## config.mk

```make
export PLATFORM = ihp-sg13g2
export DESIGN_NAME = uart_rx_ctrl
export DESIGN_NICKNAME = d
export VERILOG_FILES = /design/src/rtl/uart_rx_ctrl.sv
export SDC_FILE = /design/constraint.sdc
export NUM_CORES = 1
export LEC_CHECK = 0
export BUFFER_PORTS_ARGS = -buffer_cell sg13g2_buf_4
export CAP_MARGIN = 0
export CORE_ASPECT_RATIO = 1.75
export CORE_UTILIZATION = 51
export DETAILED_ROUTE_END_ITERATION = 10
export PLACE_DENSITY = 0.76
export SYNTH_ARGS = -nofsm -noshare
export SYNTH_HDL_FRONTEND = slang
export SYNTH_SLANG_ARGS = --single-unit
```

## constraint.sdc

```tcl
create_clock -name clock -period 2.37 [get_ports clock]
set_input_delay 0.474 -clock clock [delete_from_list [all_inputs] [get_ports clock]]
set_output_delay 0.474 -clock clock [all_outputs]
set_load 0.02 [all_outputs]
```

## src/rtl/uart_rx_ctrl.sv

```systemverilog
// Receive-side controller for uart_rx.
// Drains received bytes from uart_rx through the data_ready/read_en handshake into a
// DEPTH-entry show-ahead FIFO. The host reads the FIFO through valid/pop, and can see
// its occupancy and a sticky overflow flag. The block also holds the uart_rx clock
// divider and lets software program it.
//
// Ports:
//   clock, reset           system clock (rising edge); asynchronous active-high reset
//   rx_data_ready, rx_data byte-available flag and byte from uart_rx
//   rx_read_en             one-cycle consume pulse back to uart_rx
//   clock_divider          divider value driven to uart_rx
//   cfg_we, cfg_divider    divider write strobe and value (a zero value is ignored)
//   pop                    host consumes the FIFO head
//   data_out, data_valid   FIFO head and non-empty flag
//   count                  FIFO occupancy, 0..DEPTH
//   overflow               sticky flag: a byte was dropped because the FIFO was full
//   clear_overflow         clears overflow (a new drop in the same cycle wins)
module uart_rx_ctrl #(
  parameter int unsigned WIDTH           = 8,
  parameter int unsigned DEPTH           = 8,
  parameter int unsigned ADDR_BITS       = 3,
  parameter logic [15:0] DEFAULT_DIVIDER = 16'h10
) (
  input  logic                 clock,
  input  logic                 reset,
  input  logic                 rx_data_ready,
  input  logic [WIDTH-1:0]     rx_data,
  output logic                 rx_read_en,
  output logic [15:0]          clock_divider,
  input  logic                 cfg_we,
  input  logic [15:0]          cfg_divider,
  input  logic                 pop,
  output logic [WIDTH-1:0]     data_out,
  output logic                 data_valid,
  output logic [ADDR_BITS:0]   count,
  output logic                 overflow,
  input  logic                 clear_overflow
);

  localparam logic [ADDR_BITS:0]   DepthCnt = (ADDR_BITS + 1)'(DEPTH);
  localparam logic [ADDR_BITS:0]   CntOne   = (ADDR_BITS + 1)'(1);
  localparam logic [ADDR_BITS-1:0] PtrOne   = ADDR_BITS'(1);

  typedef enum logic [1:0] {StIdle, StAck, StWait} state_e;

  state_e                 state_q;
  logic                   rx_read_en_q;
  logic [WIDTH-1:0]       mem_q [DEPTH];
  logic [ADDR_BITS-1:0]   wr_ptr_q, rd_ptr_q;
  logic [ADDR_BITS:0]     count_q, count_d;
  logic                   overflow_q;
  logic [15:0]            divider_q;

  logic capture, do_pop, has_room, do_write, drop;

  always_comb begin
    capture  = (state_q == StIdle) && rx_data_ready;
    do_pop   = pop && (count_q != '0);
    // A pop in the same cycle frees the head slot even when the FIFO is full.
    has_room = (count_q != DepthCnt) || do_pop;
    do_write = capture && has_room;
    drop     = capture && !has_room;
  end

  always_comb begin
    count_d = count_q;
    case ({do_write, do_pop})
      2'b10:   count_d = count_q + CntOne;
      2'b01:   count_d = count_q - CntOne;
      default: count_d = count_q;
    endcase
  end

  // Handshake FSM. The byte is captured on the IDLE edge, so rx_read_en only frees uart_rx.
  always_ff @(posedge clock or posedge reset) begin
    if (reset) begin
      state_q      <= StIdle;
      rx_read_en_q <= 1'b0;
    end else begin
      case (state_q)
        StIdle: begin
          if (rx_data_ready) begin
            state_q      <= StAck;
            rx_read_en_q <= 1'b1;
          end
        end
        StAck: begin
          state_q      <= StWait;
          rx_read_en_q <= 1'b0;
        end
        StWait: begin
          // Block re-capture of the same byte until data_ready drops.
          if (!rx_data_ready) state_q <= StIdle;
        end
        default: begin
          state_q      <= StIdle;
          rx_read_en_q <= 1'b0;
        end
      endcase
    end
  end

  always_ff @(posedge clock or posedge reset) begin
    if (reset) begin
      for (int unsigned i = 0; i < DEPTH; i++) mem_q[i] <= '0;
      wr_ptr_q <= '0;
      rd_ptr_q <= '0;
      count_q  <= '0;
    end else begin
      if (do_write) begin
        mem_q[wr_ptr_q] <= rx_data;
        wr_ptr_q        <= wr_ptr_q + PtrOne;
      end
      if (do_pop) rd_ptr_q <= rd_ptr_q + PtrOne;
      count_q <= count_d;
    end
  end

  always_ff @(posedge clock or posedge reset) begin
    if (reset) begin
      overflow_q <= 1'b0;
    end else if (drop) begin
      overflow_q <= 1'b1;
    end else if (clear_overflow) begin
      overflow_q <= 1'b0;
    end
  end

  always_ff @(posedge clock or posedge reset) begin
    if (reset) begin
      divider_q <= DEFAULT_DIVIDER;
    end else if (cfg_we && (cfg_divider != 16'h0)) begin
      divider_q <= cfg_divider;
    end
  end

  assign rx_read_en    = rx_read_en_q;
  assign clock_divider = divider_q;
  assign data_out      = mem_q[rd_ptr_q];
  assign data_valid    = (count_q != '0);
  assign count         = count_q;
  assign overflow      = overflow_q;

endmodule

```

Yosys cells after proc, flatten, opt, wreduce, memory -nomap -nowiden --
Cells that the tools add are included.
Storage, ports and cells: flip-flop bits (word level) 94, input port bits 30, output and inout bits 31, logic and storage cells 61
Operators by class: add/sub/neg operators 4, magnitude comparators 3, equality and inequality tests 7, mux-type cells 14, bitwise gates (word level) 3, reduce and logical (&&, ||, !) cells 15
Operators with widths (count):
- bitwise mux 64 bit | 1
- binary-select mux 8 bit (select 3 bit) | 1
- demux 8 bit (select 3 bit) | 1
- 2-to-1 mux 8 bit | 3
- nonzero test 16 bit | 1
- >= comparator 4 bit, second input constant | 2
- inverter 3 -> 4 bit | 2
- case mux 4 bit (2 select lines) | 1
- adder 3 x 1 -> 3 bit, second input constant | 2
- logical AND 1 bit | 6
- case mux 2 bit (3 select lines) | 1
- adder 4 x 1 -> 4 bit, second input constant | 1
- == test 2 x 1 -> 1 bit, second input constant | 2
- == test 2 bit, second input constant | 2
- < comparator 4 x 1 -> 1 bit, second input constant | 1
- 2-to-1 mux 2 bit | 2
- != test 2 bit, second input constant | 2
- != test 4 bit, second input constant | 1
- AND reduction 2 bit | 2
- nonzero test 2 bit | 2
- nonzero test 4 bit | 1
- subtractor 4 x 1 -> 4 bit, second input constant | 1
- 2-to-1 mux 1 bit | 3
- logical NOT 2 bit | 1
- other kinds (4) | 4

Depth between registers and ports, before layout --
Gate-level depths: netlist (run 1).
depth after elaboration 6, gate-level depth with buffers 7, mapped depth without buffers 6

Worst setup path before layout (run 1) --
Ideal clock, no wire load.
kind register to output, start register rd_ptr_q[0], end output data_out[0], data arrival time 1021 ps, required time 1896 ps, slack 875 ps, cell stages (with the launch flop) 5, path buffers 2, cells stage by stage dfrbpq_1 > buf_2 > buf_2 > mux4_1 > mux2_1
Between the ends: longest elaborated chain between the ends 4
RTL lines:
- start, declared | line 49 | logic [ADDR_BITS-1:0] wr_ptr_q, rd_ptr_q;
- start signal, assigned | line 114 | if (do_pop) rd_ptr_q <= rd_ptr_q + PtrOne;
- inverter 3 -> 4 bit (implied by the code) | line 139 | assign data_out = mem_q[rd_ptr_q];
- binary-select mux 8 bit (select 3 bit) | line 139
- 2-to-1 mux 8 bit (implied by the code) (2 in a row) | line 139
- end, declared | line 33 | output logic [WIDTH-1:0] data_out,
Every way passes these cells. The select of a mux whose other input is x is not followed.

Worst setup path after layout (run 1) --
start register rd_ptr_q[0], end output data_out[2]
Same word-level chain as after synthesis.

==> results_dict.tcl, run 1 <==
set metrics [dict create \
    status "finished, violations left" \
    violations "max-fanout violations" \
    synth_simple_gate_area_frac 0.06262 \
    synthFlopType "dfrbpq_1" \
    gp_congestion 0.4851 \
    numPortBuffers 60 \
    cp.required_ns 1.90 \
    drv_slew 0 \
    timing_worst_setup_path_type "reg2out" \
    post_cts_resized 0 \
    synth_mux_area_frac 0.2850 \
    p_total_mw 6.484 \
    fmax_mhz 517.4 \
    die_x_um 127.8 \
    synth_commonest_cells "dfrbpq_1, mux2_1, mux4_1" \
    power.ir.vdd_worst_mv 6.742 \
    worstMarginPinSlew_ns 0.6123 \
    synth_area_um2 7679 \
    cts.sinks 94 \
    setup_viol 0 \
    fin_worst_skew_ns 0.006584 \
    switching_share 0.2147 \
    ctsHoldBuffers 0 \
    ys_ff_latch 94 \
    fillers 658 \
    slew_headroom 0.7558 \
    finalNetCount 419 \
    synthToLayoutAreaGrowth_pct 22.99 \
    grt_setup_unrepaired "false" \
    drive_gt1_frac 0.2314 \
    grt_max_degree 17 \
    antenna_found_initial 0 \
    tap-cell-count 0 \
    start_util 0.5248 \
    cts_tree "built" \
    avgSynthCellArea_um2 26.57 \
    fin_crit_ns 1.933 \
    synth_xor_area_frac 0.01323 \
    switching_power_mw 1.392 \
    synth_compound_area_frac 0.01441 \
    htree_levels 4 \
    p_per_area_nw_per_um2 686.6 \
    drv_cap 0 \
    p_leak_nw 407.2 \
    yosysMostFrequentCell "dfrbpq_1" \
    synth_comb_area_leader "multiplexers" \
    root_buffer "buf_8" \
    period_share 0.8155 \
    worstPathArrival_ns 1.46 \
    ios 61 \
    drc_errors 0 \
    setup_tns_ns 0 \
    clkPwrFrac 0.226 \
    vias_per_cell 6.789 \
    yosysUniqueCellTypes 27 \
    die-area_um2 25210 \
    diodes 0 \
    yosysSeqAreaShare 0.5997 \
    hp-class "reg2reg" \
    synth_top_area_cell "dfrbpq_1" \
    drt_wl_total_um 13150 \
    hpwlAfterDp_um 10120 \
    synthCells 289 \
    place_inst 370 \
    synth_area_leaders "dfrbpq_1, mux2_1, mux4_1, xnor2_1, nand3_1" \
    syn_nets 319 \
    cts_setup_buffers 0 \
    fp-row-count 42 \
    grt_pass1_wl_um 20520 \
    synth_warnings 1 \
    endpoint_kind "output port" \
    grt_usage 0.07597 \
    worstPathMaxFanout 7 \
    yosys.area.top_type_share 0.5997 \
    grt_overflow 0 \
    ant_nets 0 \
    drt_iter0_markers 165 \
    p_seq_frac 0.510 \
    first_global_vias 2826 \
    final_cells 389 \
    clk_pin_slew_ns 0.03 \
    power.combinational.fraction 0.264 \
    die_h_um 197.3 \
    cts_max_path_buffers 2 \
    p_int_mw 5.092 \
    start_kind "flop" \
    drv_fanout 1 \
    vias 2641 \
    hold_viol_final 0 \
    cts_buffers 17 \
    coreArea_um2 14630 \
    fin_util 0.6455 \
    clock_latency_ns 0.30 \
    drt_pass1_iterations 4 \
    wl_per_cell_um 33.81 \
]
[layout by cell type, fill, tap and decap left out, drive strengths merged, types with 2 or more instances in the layout]
master	instances
a21oi	5
and4	2
buf	113
dfrbpq	94
inv	11
mux2	87
mux4	16
nand2	10
nand2b	3
nand3	8
nand4	4
nor2	8
nor3	5
nor4	6
o21ai	6
xnor2	6
[metal layers]
layer | GRT usage | up-vias | routed length (um)
Metal2 | 0.2035 | 1243 | 7239
Metal5 | 0 | - | 0
Metal1 | - | 1358 | -
Metal4 | 0.002194 | 0 | 415
Metal3 | 0.1080 | 40 | 5498
[power by group through the flow]
stage / sequential, mW / clock (mW) / combinational, mW
floorplan: 3.23 / 0 / 1.25
global placement: 3.32 / 0 / 1.71
detailed placement: 3.33 / 0 / 1.73
CTS: 3.32 / 1.48 / 1.74
global route: 3.37 / 1.55 / 1.85
finish: 3.31 / 1.47 / 1.71
[critical path, cell delays in order, from the launching register on]
cell	delay (ns)
dfrbpq_1	0.29
buf_1	0.33
mux4_1	0.33
mux2_1	0.13
buf_4	0.09
[final cells by class]
type                       count  area, um^2  area share
multi-input combinational    171        2881      0.3051
sequential                    94        4605      0.4876
clock inverter                 2       10.89    0.001153
clock buffer                  17       749.3     0.07935
timing repair buffer          96        1143      0.1210
inverter                       9       54.43    0.005764
[path summary, 6_finish.rpt]
path | from | end | slack, ns | cells after the start
min in group asynchronous | reset | mem_q[7] | 0.56 | 2
hold reg to reg | overflow | overflow | 0.30 | 2
setup / recovery | rd_ptr_q[0] | data_out[2] | 0.44 | 4
hold / removal | overflow | overflow | 0.30 | 2
setup reg to reg | count[2] | mem_q[53] | 0.69 | 5
max in group asynchronous | reset | mem_q[13] | 1.22 | 5
[stage by stage]
stage / setup slack [ns] / hold WS (ns) / area, um^2
after floorplan: 0.06657 / 0.2625 / 7679
after global placement: 0.5789 / 0.2768 / 8684
after detailed placement: 0.5497 / 0.2891 / 8684
after CTS: 0.4114 / 0.2969 / 9444
after global routing: 0.3755 / 0.3164 / 9444
final: 0.4374 / 0.2956 / 9444
[flip-flops by register name (all words and copies together), names as in the netlist]
| register | flops |
|---|---|
| state_q | 2 |
| rd_ptr_q | 3 |
| rx_read_en | 1 |
| overflow | 1 |
| count | 4 |
| wr_ptr_q | 3 |
| mem_q | 64 |
| clock_divider | 16 |
[logic make-up (layout without fill, tap and decap cells)]
| family | Yosys count | count (layout) |
|---|---|---|
| DFF | 94 | 94 |
| buffers and inverters | 24 | 124 |
| and+or+nand+nor | 49 | 49 |
| muxes | 103 | 103 |
| xor gates and xnor gates | 7 | 7 |
| AOI/OAI and AO/OA | 12 | 12 |
Power figures use the tool's default switching activity.
==> inputs of run 2 (changes only) <==
==> constraint.sdc (replaced) <==
create_clock -name clock -period 1.6 [get_ports clock]
set_input_delay 0.32 -clock clock [delete_from_list [all_inputs] [get_ports clock]]
set_output_delay 0.32 -clock clock [all_outputs]
set_load 0.02 [all_outputs]
==> run 2 against run 1 <==
- highest routed layer unchanged
- largest cell class unchanged
- die area unchanged
- global-route usage is 0.12 points lower
- the run still ends with max-fanout violations unresolved
- routed wire length shrank 0.31%
- critical path type unchanged
- critical path depth unchanged
==> results_dict.tcl, run 2 (synthesized netlist as in run 1, its figures left out) <==
set metrics [dict create \
    r2r_setup_slack_ns 0.13 \
    grt_pass1_wl_um 20070 \
    wl_metal2_um 7505 \
    final_cell_mix "dfrbpq_1, mux2_1, buf_4, buf_1" \
    ios 61 \
    start_kind "flop" \
    hp-start "cfg_divider[4]" \
    routed-wl-metal4_um 338 \
    hold_depth 2 \
    drv_fanout 1 \
    die_h_um 197.3 \
    seq_area_um2 4607 \
    die-area_um2 25210 \
    fin_crit_ns 1.514 \
    cts_max_path_buffers 2 \
    die_x_um 127.8 \
    htree_levels 4 \
    violations "max-fanout violations" \
    worstMarginPinSlew_ns 0.5967 \
    numPortBuffers 60 \
    timing_worst_setup_path_type "reg2out" \
    status "finished, violations left" \
    cp.required_ns 1.28 \
    drv_cap 0 \
    reg2regPathDepth 7 \
    largest-register "mem_q" \
    slew_headroom 0.7620 \
    drv_slew 0 \
    vias 2620 \
    synthToLayoutAreaGrowth_pct 23.25 \
    wl_metal3_um 5270 \
    setup_viol 0 \
    diodes 0 \
    path_cells "buf_2, mux4_1, mux2_1, buf_4" \
    p_leak_nw 408.6 \
    grt_setup_unrepaired "false" \
    setup_tns_ns 0 \
    cts.sinks 94 \
    vias_per_cell 6.718 \
    worstPathMaxFanout 6 \
    reg2reg_to "mem_q[21]" \
    power.ir.vdd_worst_mv 5.540 \
    multi_input_area_um2 2881 \
    gp_congestion 0.4954 \
    min_to "clock_divider[4]" \
    drt_wl_total_um 13110 \
    worstPathArrival_ns 1.19 \
    clock_latency_ns 0.30 \
    hp-class "in2reg" \
    first_global_vias 2766 \
    fin_worst_skew_ns 0.005393 \
    tap-cell-count 0 \
    drive_gt1_frac 0.2487 \
    wl_per_cell_um 33.62 \
    period_share 0.9465 \
    ant_nets 0 \
    drt_pass1_iterations 4 \
    cts_buffers 17 \
    crit_path_max_incr_delay_ns 0.27 \
    root_buffer "buf_8" \
    clk_pin_slew_ns 0.03 \
    final_common_cell "dfrbpq_1" \
    grt_overflow 0 \
    fp-row-count 42 \
    grt_max_degree 17 \
    fin_util 0.6468 \
    largest_reg_flops 64 \
    reg2reg_from "count[0]" \
    hpwlAfterDp_um 10060 \
    coreArea_um2 14630 \
    hold_viol_final 0 \
    cp_slowest_cell "mux4_1" \
    cts_setup_buffers 0 \
    fillers 635 \
    drt_iter0_markers 185 \
    finalNetCount 420 \
    grt_usage 0.07475 \
    p_per_area_nw_per_um2 1018 \
    fmax_mhz 660.4 \
    start_util 0.5248 \
    drc_errors 0 \
    endpoint_kind "output port" \
    antenna_found_initial 0 \
    cts_tree "built" \
]
## run 2: cell types whose count changed in the layout (fill, tap and decap cells not counted)
cell      change
inv_2         +1
dfrbpq_2      +1
buf_2         +5
inv_1         -1
buf_1         -4
dfrbpq_1      -1
## run 2: metal layers
layer | GRT usage | share of wire | vias to the layer above
Metal1 | - | - | 1359
Metal2 | 0.2053 | 0.57 | 1207
Metal3 | 0.1027 | 0.40 | 54
Metal4 | 0.001645 | 0.026 | 0
Metal5 | 0 | 0 | -
## run 2: final cells by class
cell class,instances,area share
sequential,94,0.4868
multi-input combinational,171,0.3044
timing repair buffer,97,0.1225
clock buffer,17,0.07918
inverter,9,0.005943
clock inverter,2,0.001150
## run 2: critical path: cells and delay by family, from the launching register on
family	cells	cell delay, ns
buffers and inverters	2	0.28
DFF	1	0.20
muxes	2	0.41
## run 2: worst max path at each step
stage | start | to
2_1_floorplan | reset | clock_divider[0]
3_3_place_gp | pop | mem_q[36]
3_5_place_dp | pop | mem_q[58]
4_1_cts | rd_ptr_q[1] | data_out[5]
5_1_grt | state_q[0] | mem_q[61]
6_report | rd_ptr_q[0] | data_out[1]
## run 2: through the flow
stage	setup slack, ns	total power, mW	hold slack (ns)	cell area [um^2]	std cells
after floorplan	0.2512	6.631	0.2625	7680	289
after global placement	0.1250	7.433	0.2781	8698	371
after detailed placement	0.06200	7.505	0.2883	8698	371
after CTS	0.05200	9.683	0.1873	9462	390
after global routing	0.03103	9.997	0.1971	9464	390
final	0.08568	9.633	0.1953	9464	390
## run 2: what timing repair did
item | in CTS | in global routing
setup endpoints to repair | 5 | 4
gates resized for setup | 2 | 1
hold buffers | 0 | 0
pin swaps | 0 | 0
## run 2: power by group
part           switching [mW]  internal, mW
sequential              0.417          4.49
combinational           0.985          1.58
clock                   0.670          1.50
total                    2.07          7.56
